--- src/rtl/traffic_light_monitor_if.sv ---
// traffic_light_monitor_if: lamp observations in, decoded phase and error status out
interface traffic_light_monitor_if #(parameter int CNT_W = 8);
  logic             red;
  logic             yellow;
  logic             green;
  logic             err_clr;
  logic [1:0]       phase;
  logic             phase_valid;
  logic             seq_err;
  logic             illegal;
  logic             err_sticky;
  logic             stuck;
  logic [CNT_W-1:0] cycle_count;
  modport master (
    output red, yellow, green, err_clr,
    input  phase, phase_valid, seq_err, illegal, err_sticky, stuck, cycle_count
  );
  modport slave (
    input  red, yellow, green, err_clr,
    output phase, phase_valid, seq_err, illegal, err_sticky, stuck, cycle_count
  );
endinterface

--- src/rtl/traffic_light_monitor.sv ---
// traffic_light_monitor: checks lamp patterns against RED->RED_YEL->GREEN->YEL; TLM_DWELL_CHECK_EN adds stuck-phase detection
module traffic_light_monitor #(
  parameter int CNT_W     = 8,
  parameter int MAX_DWELL = 16
) (
  input logic clk,
  input logic rst,
  traffic_light_monitor_if.slave bus
);
  typedef enum logic [2:0] {
    S_RED   = 3'd0,
    S_RY    = 3'd1,
    S_GREEN = 3'd2,
    S_YEL   = 3'd3,
    SYNC    = 3'd4
  } state_t;
  if (MAX_DWELL < 1) begin : g_bad_dwell
    $error("MAX_DWELL must be at least 1");
  end
  state_t           state_q, state_d;
  logic [1:0]       phase_q, phase_d;
  logic             phase_valid_q, phase_valid_d;
  logic             seq_err_q, seq_err_d;
  logic             illegal_q, illegal_d;
  logic             err_sticky_q, err_sticky_d;
  logic [CNT_W-1:0] cycle_count_q, cycle_count_d;
  logic [2:0]       pat;
  logic             lgl, in_sync, same, wrap;
  logic [1:0]       pp, cur;
  assign pat     = {bus.red, bus.yellow, bus.green};
  assign in_sync = state_q == SYNC;
  assign cur     = state_q[1:0];
  // Decode the lamp pattern and compute the next state and registered outputs
  always_comb begin
    lgl           = pat == 3'b100 || pat == 3'b110 || pat == 3'b001 || pat == 3'b010;
    pp            = pat == 3'b100 ? 2'd0 : pat == 3'b110 ? 2'd1 : pat == 3'b001 ? 2'd2 : 2'd3;
    same          = lgl && !in_sync && pp == cur;
    wrap          = lgl && !in_sync && cur == 2'd3 && pp == 2'd0;
    state_d       = lgl ? state_t'({1'b0, pp}) : SYNC;
    phase_d       = lgl ? pp : phase_q;
    phase_valid_d = lgl;
    illegal_d     = !lgl;
    seq_err_d     = lgl && !in_sync && pp != cur && pp != cur + 2'd1;
    err_sticky_d  = (err_sticky_q && !bus.err_clr) || seq_err_d || illegal_d;
    cycle_count_d = cycle_count_q + CNT_W'(wrap);
  end
  // State and output registers
  always_ff @(posedge clk or posedge rst) begin
    if (rst) begin
      state_q       <= SYNC;
      phase_q       <= 2'd0;
      phase_valid_q <= 1'b0;
      seq_err_q     <= 1'b0;
      illegal_q     <= 1'b0;
      err_sticky_q  <= 1'b0;
      cycle_count_q <= '0;
    end else begin
      state_q       <= state_d;
      phase_q       <= phase_d;
      phase_valid_q <= phase_valid_d;
      seq_err_q     <= seq_err_d;
      illegal_q     <= illegal_d;
      err_sticky_q  <= err_sticky_d;
      cycle_count_q <= cycle_count_d;
    end
  end
`ifdef TLM_DWELL_CHECK_EN
  localparam int DW = $clog2(MAX_DWELL + 2);
  localparam logic [DW-1:0] DMAX = DW'(MAX_DWELL);
  logic [DW-1:0] dwell_q, dwell_d;
  logic          stuck_q, stuck_d;
  // Count consecutive samples of the current phase, saturating one past the limit
  always_comb begin
    dwell_d = !lgl ? '0 : same ? (dwell_q > DMAX ? dwell_q : dwell_q + 1'b1) : DW'(1);
    stuck_d = dwell_d > DMAX;
  end
  // Dwell and stuck registers
  always_ff @(posedge clk or posedge rst) begin
    if (rst) begin
      dwell_q <= '0;
      stuck_q <= 1'b0;
    end else begin
      dwell_q <= dwell_d;
      stuck_q <= stuck_d;
    end
  end
  assign bus.stuck = stuck_q;
`else
  assign bus.stuck = 1'b0;
`endif
  assign bus.phase       = phase_q;
  assign bus.phase_valid = phase_valid_q;
  assign bus.seq_err     = seq_err_q;
  assign bus.illegal     = illegal_q;
  assign bus.err_sticky  = err_sticky_q;
  assign bus.cycle_count = cycle_count_q;
endmodule

--- src/flat_wrapper.sv ---
// flat-port wrapper written by rule: the top's interface ports become plain ports
module traffic_light_monitor_flat 
#(
  parameter int CNT_W     = 8,
  parameter int MAX_DWELL = 16
)
  (clk, rst, bus_red, bus_yellow, bus_green, bus_err_clr, bus_phase, bus_phase_valid, bus_seq_err, bus_illegal, bus_err_sticky, bus_stuck, bus_cycle_count);
  traffic_light_monitor_if #(.CNT_W(CNT_W)) bus_i ();
  input logic clk;
  input logic rst;
  input wire logic [$bits(bus_i.red)-1:0] bus_red;
  input wire logic [$bits(bus_i.yellow)-1:0] bus_yellow;
  input wire logic [$bits(bus_i.green)-1:0] bus_green;
  input wire logic [$bits(bus_i.err_clr)-1:0] bus_err_clr;
  output wire logic [$bits(bus_i.phase)-1:0] bus_phase;
  output wire logic [$bits(bus_i.phase_valid)-1:0] bus_phase_valid;
  output wire logic [$bits(bus_i.seq_err)-1:0] bus_seq_err;
  output wire logic [$bits(bus_i.illegal)-1:0] bus_illegal;
  output wire logic [$bits(bus_i.err_sticky)-1:0] bus_err_sticky;
  output wire logic [$bits(bus_i.stuck)-1:0] bus_stuck;
  output wire logic [$bits(bus_i.cycle_count)-1:0] bus_cycle_count;
  assign bus_i.red = bus_red;
  assign bus_i.yellow = bus_yellow;
  assign bus_i.green = bus_green;
  assign bus_i.err_clr = bus_err_clr;
  assign bus_phase = bus_i.phase;
  assign bus_phase_valid = bus_i.phase_valid;
  assign bus_seq_err = bus_i.seq_err;
  assign bus_illegal = bus_i.illegal;
  assign bus_err_sticky = bus_i.err_sticky;
  assign bus_stuck = bus_i.stuck;
  assign bus_cycle_count = bus_i.cycle_count;
  traffic_light_monitor #(.CNT_W(CNT_W), .MAX_DWELL(MAX_DWELL)) u_core (.clk(clk), .rst(rst), .bus(bus_i));
endmodule
--- config.mk ---
export PLATFORM = asap7
export DESIGN_NAME = traffic_light_monitor_flat
export DESIGN_NICKNAME = d
export VERILOG_FILES = /design/src/rtl/traffic_light_monitor_if.sv /design/src/rtl/traffic_light_monitor.sv /design/src/flat_wrapper.sv
export SDC_FILE = /design/constraint.sdc
export NUM_CORES = 1
export LEC_CHECK = 0
export CAP_MARGIN = 10
export CELL_PAD_IN_SITES_DETAIL_PLACEMENT = 1
export CELL_PAD_IN_SITES_GLOBAL_PLACEMENT = 2
export CORE_MARGIN = 1
export CORE_UTILIZATION = 40
export CORNER = BC
export DETAILED_ROUTE_END_ITERATION = 16
export DONT_BUFFER_PORTS = 1
export PLACE_DENSITY_LB_ADDON = 0.1
export SYNTH_ARGS = -nofsm -noshare
export SYNTH_HDL_FRONTEND = slang
export SYNTH_SLANG_ARGS = --single-unit
--- constraint.sdc ---
# times in ps, capacitances in fF
create_clock -name clk -period 210 [get_ports clk]
set_input_delay 31.5 -clock clk [delete_from_list [all_inputs] [get_ports clk]]
set_output_delay 31.5 -clock clk [all_outputs]
set_load 3 [all_outputs]
# Yosys cells after proc, flatten, opt, wreduce, memory -nomap -nowiden
# Cells that the tools add are included.
dict set report word_totals {
  reg_bits 17
  in_bits 6
  out_inout_bits 15
  elab_cells 36
}
dict set report classes {
  add_sub_neg 2
  eq_ne 8
  mux 4
  n_reduce_logical 15
}
# cell n
set ops {}
lappend ops {{$eq A3 B3 Y1 const B} 3}
lappend ops {{$add A8 B1 Y8} 1}
lappend ops {{$logic_and A1 B1 Y1} 6}
lappend ops {{$logic_or A1 B1 Y1} 5}
lappend ops {{$mux W2} 2}
lappend ops {{$ne A2 B2 Y1} 2}
lappend ops {{$eq A3 B1 Y1 const B} 1}
lappend ops {{$eq A3 B2 Y1 const B} 1}
lappend ops {{$logic_not A1 Y1} 3}
lappend ops {{$mux W3} 1}
lappend ops {{$add A2 B1 Y2 const B} 1}
lappend ops {{$eq A2 B2 Y1 const B} 1}
lappend ops {{$logic_not A2 Y1} 1}
lappend ops {{$mux W1} 1}

# Logic depth before layout (Yosys ltp)
# Gate-level depths: netlist of the first run.
dict set report logic_depth {
  ltp_word 9
  ltp_mapped 5
  mapped_depth_nobuf 4
}

# Least setup slack after synthesis of the first run
# OpenSTA, ideal clock, no wires.
dict set report synth_timing {
  path_type {register to register}
  from {reg u_core.state_q[0]}
  to {reg u_core.cycle_count_q[7], in the netlist u_core.bus.cycle_count[7]}
  setup_time_ps 14.7
  t_arrival_ps 158.4
  required_time_ps 195.3
  path_slack_ps 36.9
  path_stages_with_launch 6
  n_path_buf 1
  synth_period_minus_slack_ps 173.1
  path_cell_list {DFFASRHQNx1 > OR2x2 > OR5x1 > BUFx3 > OR4x1 > XNOR2x2}
}
dict set report synth_via {
  elab_chain_cells 6
  word_cells_on_any_way 7
  classes_between {add/sub (1); eq/ne (2); reduce/logical (4)}
}
# item line_no
set synth_lines {}
lappend synth_lines {{from (decl)} traffic_light_monitor.sv:20} ;# state_t state_q, state_d;
lappend synth_lines {{from (signal assigned)} traffic_light_monitor.sv:58} ;# state_q <= state_d;
lappend synth_lines {{$eq A3 B3 Y1} traffic_light_monitor.sv:31} ;# assign in_sync = state_q == SYNC;
lappend synth_lines {{$logic_not A1 Y1} --}
lappend synth_lines {{$logic_and A1 B1 Y1} --}
lappend synth_lines {{$logic_and A1 B1 Y1 * (2 in series)} traffic_light_monitor.sv:38} ;# wrap = lgl && !in_sync && cur == 2'd3 && pp == 2'd0;
lappend synth_lines {{$add A8 B1 Y8 *} traffic_light_monitor.sv:45} ;# cycle_count_d = cycle_count_q + CNT_W'(wrap);
lappend synth_lines {{net u_core.cycle_count_d[7]} traffic_light_monitor.sv:26} ;# logic [CNT_W-1:0] cycle_count_q, cycle_count_d;
lappend synth_lines {{to (signal assigned)} traffic_light_monitor.sv:64} ;# cycle_count_q <= cycle_count_d;
lappend synth_lines {{to (decl)} traffic_light_monitor.sv:26}
# The timed path passes the listed nets; every way through them passes the cells marked *.
# A chain may end at the register's enable or synchronous reset.

# Final worst setup path of the first run
# Ends and elaborated chain as after synthesis.

==> qor.yml, run 1 <==
synthesis:
  syn_area_um2: 12.2
  synth.most_common_cell: "INVx1"
  yosys.area.top_type: "DFFASRHQNx1"
  seq_area_frac_synth_pct: 53.0
  synthCells: 80
  syn_avg_cell_area_um2: 0.152
  synth_top_area_share_pct: 53.0
  yosysWarnings: 1
  ys_types: 23
  synthTopCellsByCount: "INVx1 (20), DFFASRHQNx1 (17), XNOR2x2 (6), NOR2x1 (4)"
  synth_top_flop_cell: "DFFASRHQNx1"
  async_reset_ff_share_pct: 100
  ys_ff_latch: 17
  synth_area_leaders: "DFFASRHQNx1 (53%), XNOR2x2 (7.9%), INVx1 (7.2%)"
cells_and_area:
  fillers: 193
  utilization_pct: 48.1
  layout-drive-gt1-share_pct: 20.4
  area_growth_pct: 16.5
  final_nets: 105
  antenna_cells: 0
  stdcell_area_um2: 14.2
power:
  internal_power_mw: 0.150
  netSwitchingFraction_pct: 33.2
  comb_power_share_pct: 21.8
  power_switching_mw: 0.0743
  power_frac_seq_pct: 50.4
  powerDensity_nw_per_um2: 15800
  ir_drop_mv: 5.74
  clockPowerShare_pct: 27.8
  leakagePower_nw: 5.75
critical_path:
  cp-endpoint: "u_core.bus.cycle_count[7]"
  r2r_slack_ps: 27
  end_kind: "register"
  crit_path_start: "u_core.state_q[0]"
  reg2reg_depth: 4
  reg2reg_from: "u_core.state_q[0]"
  worstSetupStartpointType: "register"
  worstPathMaxFanout: 7
  cp.arrival_ps: 205
  reg2reg_to: "u_core.bus.cycle_count[7]"
  required_ps: 232
  critical_path_class: "register to register"
die:
  dieArea_um2: 56.4
  start_util_pct: 41.3
  ios: 21
  rows: 20
  core_um2: 29.5
  die_w_um: 7.51
  die_h_um: 7.51
place:
  gp_congestion: 0.481
  hpwl_um: 151
  io_buffers: 0
  dpl_cell_area_um2: 13.8
cts:
  cts.sinks: 17
  cts_setup_buffers: 0
  cts_root_buf: "BUFx2"
  cts_tree: "done"
  cts.htree.levels: 1
  numCtsBuffers: 3
  clkTransAtPathRegs_ps: 21
  cts_max_path_buffers: 2
  clock_latency_ps: 32
timing:
  holdWs_ps: 4.29
  drv_slew: 0
  finalHoldViolCount: 0
  fin_skew_ps: 2.32
  min_period_ps: 183
  rsz0062_at_grt: "false"
  tns_ps: 0
  fmax_ghz: 5.47
  finalSetupViolCount: 0
  maxSlewHeadroom_pct: 67.7
  tightestPinTransition_ps: 103
  period_share_pct: 87.1
detailed_routing:
  viasPerCell: 4.86
  routed_wl_um: 188
  remaining_drc_errors: 0
  routedWlPerCell_um: 1.36
  ant_nets: 0
  drtPass1Iterations: 2
  drtIter0Drc: 27
  via_count: 671
global_route:
  grt_pass1_wl_um: 316
  grt_overflow: 0
  track_usage_pct: 4.47
  grt_max_degree: 18
  grt_pass1_vias: 651
worst_hold_path:
  min_path_type: "primary input to register"
run:
  drv_cap: 0
run_status:
  outcome: "finished clean"
-- worst min path at each step --
stage | startpoint | endpoint | slack, ps | cells past startpoint
4_1_cts | bus_red | u_core.bus.phase[1] | 4 | 2
5_1_grt | bus_red | u_core.bus.phase[1] | 3 | 2
2_1_floorplan | bus_yellow | u_core.state_q[0] | 35 | 1
3_3_place_gp | bus_yellow | u_core.state_q[0] | 36 | 1
3_5_place_dp | bus_yellow | u_core.state_q[0] | 36 | 1
6_report | bus_red | u_core.bus.phase[1] | 4 | 2
-- final cells by class --
| class | count | area, um2 | area share [%] |
|---|---|---|---|
| clock buffer | 4 | 0.292 | 2.06 |
| sequential | 17 | 6.44 | 45.5 |
| tap | 40 | 1.17 | 8.23 |
| timing repair buffer | 2 | 0.160 | 1.13 |
| multi-input combinational | 37 | 4.45 | 31.4 |
| inverter | 20 | 0.875 | 6.17 |
| tie | 18 | 0.787 | 5.56 |
-- stage by stage --
| stage | setup WS (ps) | power [mW] | std cells |
|---|---|---|---|
| after global routing | 24.2 | 0.233 | 138 |
| after detailed placement | 28.8 | 0.165 | 133 |
| final | 27.1 | 0.224 | 138 |
| after global placement | 32.3 | 0.165 | 133 |
| after floorplan | 36.9 | 0.162 | 96 |
| after CTS | 27.4 | 0.227 | 138 |
-- logic make-up (layout without fill, tap and decap cells) --
logic type,count (synthesis),count (layout),synth area share (%)
compound gates,8,8,8.27
xor+xnor,10,10,13.5
buf+inv,24,26,9.71
flops,17,17,53.0
other cells,2,18,0.719
simple gates,19,19,14.7
-- layer usage --
metal | track usage, % | wire length [um]
M2 | 9.90 | 72
M3 | 7.60 | 81
M4 | 2.44 | 21
M5 | 2.42 | 12
M6 | 0 | 0
M7 | 0 | 0
-- cells in the final DEF (no fill, tap or decap), drive strengths merged --
cell type,synthesis,routed
AND3,2,2
XNOR2,9,9
XOR2,1,1
OA22,1,1
TIEHI,1,17
BUF,4,6
INV,20,20
DFFASRHQN,17,17
OAI21,1,1
NAND2,2,2
AO221,1,1
AO21,2,2
OA21,2,2
TIELO,1,1
OR5,3,3
OR3,2,2
OA31,1,1
NOR2,4,4
OR4,3,3
OR2,2,2
AND2,1,1
-- flip-flops by register name, indices dropped and copies added, names as in the netlist --
name,flops
u_core.bus.cycle_count,8
u_core.state_q,3
u_core.bus.phase,2
u_core.bus.err_sticky,1
u_core.bus.illegal,1
u_core.bus.phase_valid,1
u_core.bus.seq_err,1
-- power by group through the flow --
stage	clock [mW]	sequential (mW)	combinational (mW)
floorplan	0	0.114	0.0472
global placement	0	0.116	0.0489
detailed placement	0	0.116	0.0489
CTS	0.0641	0.113	0.0495
global route	0.0678	0.114	0.0517
finish	0.0623	0.113	0.0487
-- timing repair --
item                      4_1_cts  5_1_grt
gates resized for setup         0        0
hold buffers                    1        0
hold endpoints to repair        1        0
-- critical path, stage by stage, from the launching register on --
cell and delay, ps:
DFFASRHQNx1 47, OR2x2 21, OR5x1 49, OR4x1 32
XNOR2x2 21
Power figures use the tool's default switching activity.
==> run 2, diff against run 1 <==
--- a/config.mk
+++ b/config.mk
@@ -7,13 +7,15 @@
 export LEC_CHECK = 0
 export CAP_MARGIN = 10
 export CELL_PAD_IN_SITES_DETAIL_PLACEMENT = 1
-export CELL_PAD_IN_SITES_GLOBAL_PLACEMENT = 2
+export CELL_PAD_IN_SITES_GLOBAL_PLACEMENT = 1
 export CORE_MARGIN = 1
 export CORE_UTILIZATION = 40
 export CORNER = BC
 export DETAILED_ROUTE_END_ITERATION = 16
 export DONT_BUFFER_PORTS = 1
+export MAX_ROUTING_LAYER = M5
 export PLACE_DENSITY_LB_ADDON = 0.1
+export REMOVE_ABC_BUFFERS = 1
 export SYNTH_ARGS = -nofsm -noshare
 export SYNTH_HDL_FRONTEND = slang
 export SYNTH_SLANG_ARGS = --single-unit
==> qor.yml, run 2 (synthesis gave the netlist of run 1 again) <==
place:
  dpl_cell_area_um2: 13.8
  io_buffers: 0
  gp_congestion: 0.528
  place_ws_ps: 32.0
  hpwl_um: 153
cts:
  cts_tree: "done"
  cts_root_buf: "BUFx2"
  numCtsBuffers: 3
  clock_latency_ps: 32
  cts.htree.levels: 1
  cts.sinks: 17
  cts_max_path_buffers: 2
  clkTransAtPathRegs_ps: 21
die:
  rows: 20
  dieArea_um2: 56.4
  ios: 21
  start_util_pct: 41.3
  core_um2: 29.5
  die_h_um: 7.51
  die_w_um: 7.51
critical_path:
  cpPeakStageDelay_ps: 49
  worstPathMaxFanout: 7
  worst_path_most_repeated_cell: "OR5x1"
  required_ps: 229
  crit_slowest_cell: "OR5x1"
  worstSetupStartpointType: "register"
  cp.arrival_ps: 200
  cp_cell_sequence: "OR2x2, OR5x1, OR5x1, XNOR2x1"
  critical_path_class: "register to register"
  end_kind: "register"
timing:
  period_share_pct: 85.9
  tightestPinTransition_ps: 104
  rsz0062_at_grt: "false"
  fmax_ghz: 5.54
  fin_skew_ps: 2.30
  finalHoldViolCount: 0
  fin_ws_ps: 29.6
  finalSetupViolCount: 0
  tns_ps: 0
  drv_slew: 0
  maxSlewHeadroom_pct: 67.7
  min_period_ps: 180
cells_and_area:
  antenna_cells: 0
  fillers: 204
  area_growth_pct: 16.5
  multi_input_area_um2: 4.45
  stdcell_area_um2: 14.2
  ff_latch_area_um2: 6.44
  mostFrequentLayoutCells: "INVx1 (20), DFFASRHQNx1 (17), TIEHIx1 (17)"
  largest_reg_flops: 8
  layout_commonest_cell: "INVx1"
  final_nets: 105
  utilization_pct: 48.1
  layout-drive-gt1-share_pct: 20.4
power:
  powerDensity_nw_per_um2: 15900
  ir_drop_mv: 7.57
  clockPowerShare_pct: 27.9
  netSwitchingFraction_pct: 33.4
  power_switching_mw: 0.0751
  leakagePower_nw: 5.75
  comb_power_share_pct: 21.9
  internal_power_mw: 0.150
  power_frac_seq_pct: 50.2
detailed_routing:
  via_count: 686
  viasPerCell: 4.97
  routedWlPerCell_um: 1.39
  ant_nets: 0
  drtIter0Drc: 6
  drtPass1Iterations: 2
  remaining_drc_errors: 0
  routed_wl_um: 192
worst_hold_path:
  min_path_type: "primary input to register"
run:
  drv_cap: 0
global_route:
  track_usage_pct: 5.95
  grt_max_degree: 18
  grt_pass1_wl_um: 327
  grt_overflow: 0
  grt_pass1_vias: 723
run_status:
  outcome: "finished clean"
## run 2: final timing paths
check                      cells past startpoint  slack (ps)                        end                 startpoint
setup reg to reg                               4          30  u_core.bus.cycle_count[5]          u_core.state_q[0]
hold reg to reg                                2          55  u_core.bus.cycle_count[6]  u_core.bus.cycle_count[6]
hold / removal                                 2           5        u_core.bus.phase[1]                    bus_red
min in group asynchronous                      1           8         u_core.bus.illegal                        rst
max in group asynchronous                      1         159          u_core.state_q[2]                        rst
setup / recovery                               4          30  u_core.bus.cycle_count[5]          u_core.state_q[0]
## run 2: through the flow
step                hold slack (ps)  instances  total power [mW]
global placement               36.3        133             0.165
detailed placement             36.1        133             0.165
CTS                            3.89        138             0.227
global route                   2.92        138             0.233
finish                         4.54        138             0.225
floorplan                      34.8         92             0.160
## run 2: power groups by stage
| stage | clock, mW | combinational, mW | sequential (mW) |
|---|---|---|---|
| 3_3_place_gp | 0 | 0.0491 | 0.115 |
| 4_1_cts | 0.0643 | 0.0500 | 0.113 |
| 3_5_place_dp | 0 | 0.0493 | 0.116 |
| 5_1_grt | 0.0671 | 0.0521 | 0.114 |
| 2_1_floorplan | 0 | 0.0444 | 0.115 |
| 6_report | 0.0626 | 0.0492 | 0.113 |
## run 2: final cells by class
type / instances / area share, %
Multi-Input combinational cell: 37 / 31.4
Tie cell: 18 / 5.56
Tap cell: 40 / 8.23
Sequential cell: 17 / 45.5
Timing Repair Buffer: 2 / 1.13
Inverter: 20 / 6.17
Clock buffer: 4 / 2.06
## run 2: routing by layer
metal / track usage (%) / part of all wire, % / vias to the layer above / wire [um]
M3: 8.69 / 47 / 38 / 91
M1: - / - / 258 / -
M2: 9.20 / 36 / 377 / 69
M5: 2.13 / 4.2 / 0 / 8
M4: 2.59 / 11 / 13 / 22
M6: - / 0 / 0 / 0
M7: - / 0 / - / 0
## run 2: what timing repair did
action / in CTS / in global routing
setup buffers: 0 / 0
hold endpoints to repair: 1 / 0
endpoints found under the setup margin: 0 / 0
hold buffers: 1 / 0
resized for setup: 0 / 0
## run 2: worst max-delay path: cells and delay by family, from the launching register on
family        cells  cell delay [ps]
simple gates      3              110
flops             1               46
xor+xnor          1               10
==> run 3, diff against run 2 <==
--- a/config.mk
+++ b/config.mk
@@ -13,6 +13,7 @@
 export CORNER = BC
 export DETAILED_ROUTE_END_ITERATION = 16
 export DONT_BUFFER_PORTS = 1
+export HOLD_SLACK_MARGIN = 8.0
 export MAX_ROUTING_LAYER = M5
 export PLACE_DENSITY_LB_ADDON = 0.1
 export REMOVE_ABC_BUFFERS = 1
==> qor.yml, run 3 (synthesis gave the netlist of run 1 again) <==
cts:
  cts_setup_buffers: 0
  cts.htree.levels: 1
  cts_max_path_buffers: 2
  numCtsBuffers: 3
  clkTransAtPathRegs_ps: 21
  cts_tree: "done"
  clock_latency_ps: 32
  cts_root_buf: "BUFx2"
  cts.sinks: 17
global_route:
  grt_pass1_wl_um: 330
  grt_overflow: 0
  track_usage_pct: 6.00
  grt_max_degree: 18
  grt_pass1_vias: 732
place:
  place_inst: 133
  gp_congestion: 0.528
  dpl_cell_area_um2: 13.8
  io_buffers: 0
  hpwl_um: 153
power:
  leakagePower_nw: 5.88
  ir_drop_mv: 7.60
  powerDensity_nw_per_um2: 15700
  total_power_mw: 0.226
detailed_routing:
  top_layer_used: "M5"
  dr_wl_m3_um: 91
  dr_wl_m4_um: 21
  routed_wl_um: 195
  drtIter0Drc: 6
  remaining_drc_errors: 0
  ant_nets: 0
  routedWlPerCell_um: 1.38
  drtPass1Iterations: 2
  viasPerCell: 4.96
  wl_m2_um: 71
  via_count: 699
timing:
  fin_skew_ps: 2.29
  maxSlewHeadroom_pct: 67.4
  rsz0062_at_grt: "false"
  fmax_ghz: 5.55
  finalSetupViolCount: 0
  tightestPinTransition_ps: 104
  finalHoldViolCount: 0
  period_share_pct: 85.7
  drv_slew: 0
  min_period_ps: 180
  tns_ps: 0
cells_and_area:
  mostFrequentLayoutCells: "INVx1 (20), DFFASRHQNx1 (17), TIEHIx1 (17)"
  largest_reg_flops: 8
  final_nets: 108
  stdcell_area_um2: 14.4
  antenna_cells: 0
  layout-drive-gt1-share_pct: 22.8
  final_cells: 141
  area_growth_pct: 18.3
  layout_commonest_cell: "INVx1"
critical_path:
  critical_path_class: "register to register"
  worstSetupStartpointType: "register"
  required_ps: 229
  worstPathMaxFanout: 7
  end_kind: "register"
  cp.arrival_ps: 199
die:
  dieArea_um2: 56.4
  die_w_um: 7.51
  start_util_pct: 41.3
  die_h_um: 7.51
  core_um2: 29.5
  ios: 21
  rows: 20
run_status:
  outcome: "finished clean"
worst_hold_path:
  min_path_type: "primary input to async pin"
run:
  drv_cap: 0
## run 3: cell types whose count changed in the layout (fill, tap and decap cells not counted)
cell   before  now
BUFx2       5    8
## run 3: worst paths after layout
| path | start | endpoint | slack (ps) | cells past startpoint |
|---|---|---|---|---|
| min | rst | u_core.bus.illegal | 8 | 1 |
| max | u_core.state_q[0] | u_core.bus.cycle_count[5] | 30 | 4 |
| min in group clk | bus_yellow | u_core.bus.phase_valid | 11 | 2 |
| max in group asynchronous | rst | u_core.state_q[2] | 159 | 1 |
| min reg2reg | u_core.bus.cycle_count[6] | u_core.bus.cycle_count[6] | 55 | 2 |
| max reg2reg | u_core.state_q[0] | u_core.bus.cycle_count[5] | 30 | 4 |
## run 3: per-layer routing
metal,GRT usage [%],up-vias
M5,2.28,0
M4,2.66,13
M1,-,264
M2,9.33,387
M3,8.58,35
M6,-,0
M7,-,-
## run 3: critical path, stage by stage (launching register included)
cell	delay (ps)
DFFASRHQNx1	46
OR2x2	21
OR5x1	48
OR5x1	40
XNOR2x1	10
## run 3: layout make-up
type                       instances  area (um2)
clock buffer                       4       0.292
fill                             207        15.1
timing repair buffer               5       0.379
tie                               18       0.787
multi-input combinational         37        4.45
tap                               40        1.17
sequential                        17        6.44
inverter                          20       0.875
## run 3: what timing repair did
action	4_1_cts	5_1_grt
hold buffers	4	0
gates resized for setup	0	0
hold endpoints to repair	5	0
## run 3: where the power goes
part / switching (mW) / internal (mW)
Sequential: 0.00760 / 0.105
Clock: 0.0372 / 0.0255
Combinational: 0.0311 / 0.0198
Total: 0.0759 / 0.151
## run 3: per-stage QoR
step	util, %	worst slack, ps	hold slack, ps
after CTS	48.9	29.8	9.24
final	48.9	30.0	7.99
after floorplan	-	36.6	34.8
after global routing	48.9	26.1	9.34
after global placement	46.9	32.9	36.3
after detailed placement	46.9	32.0	36.1
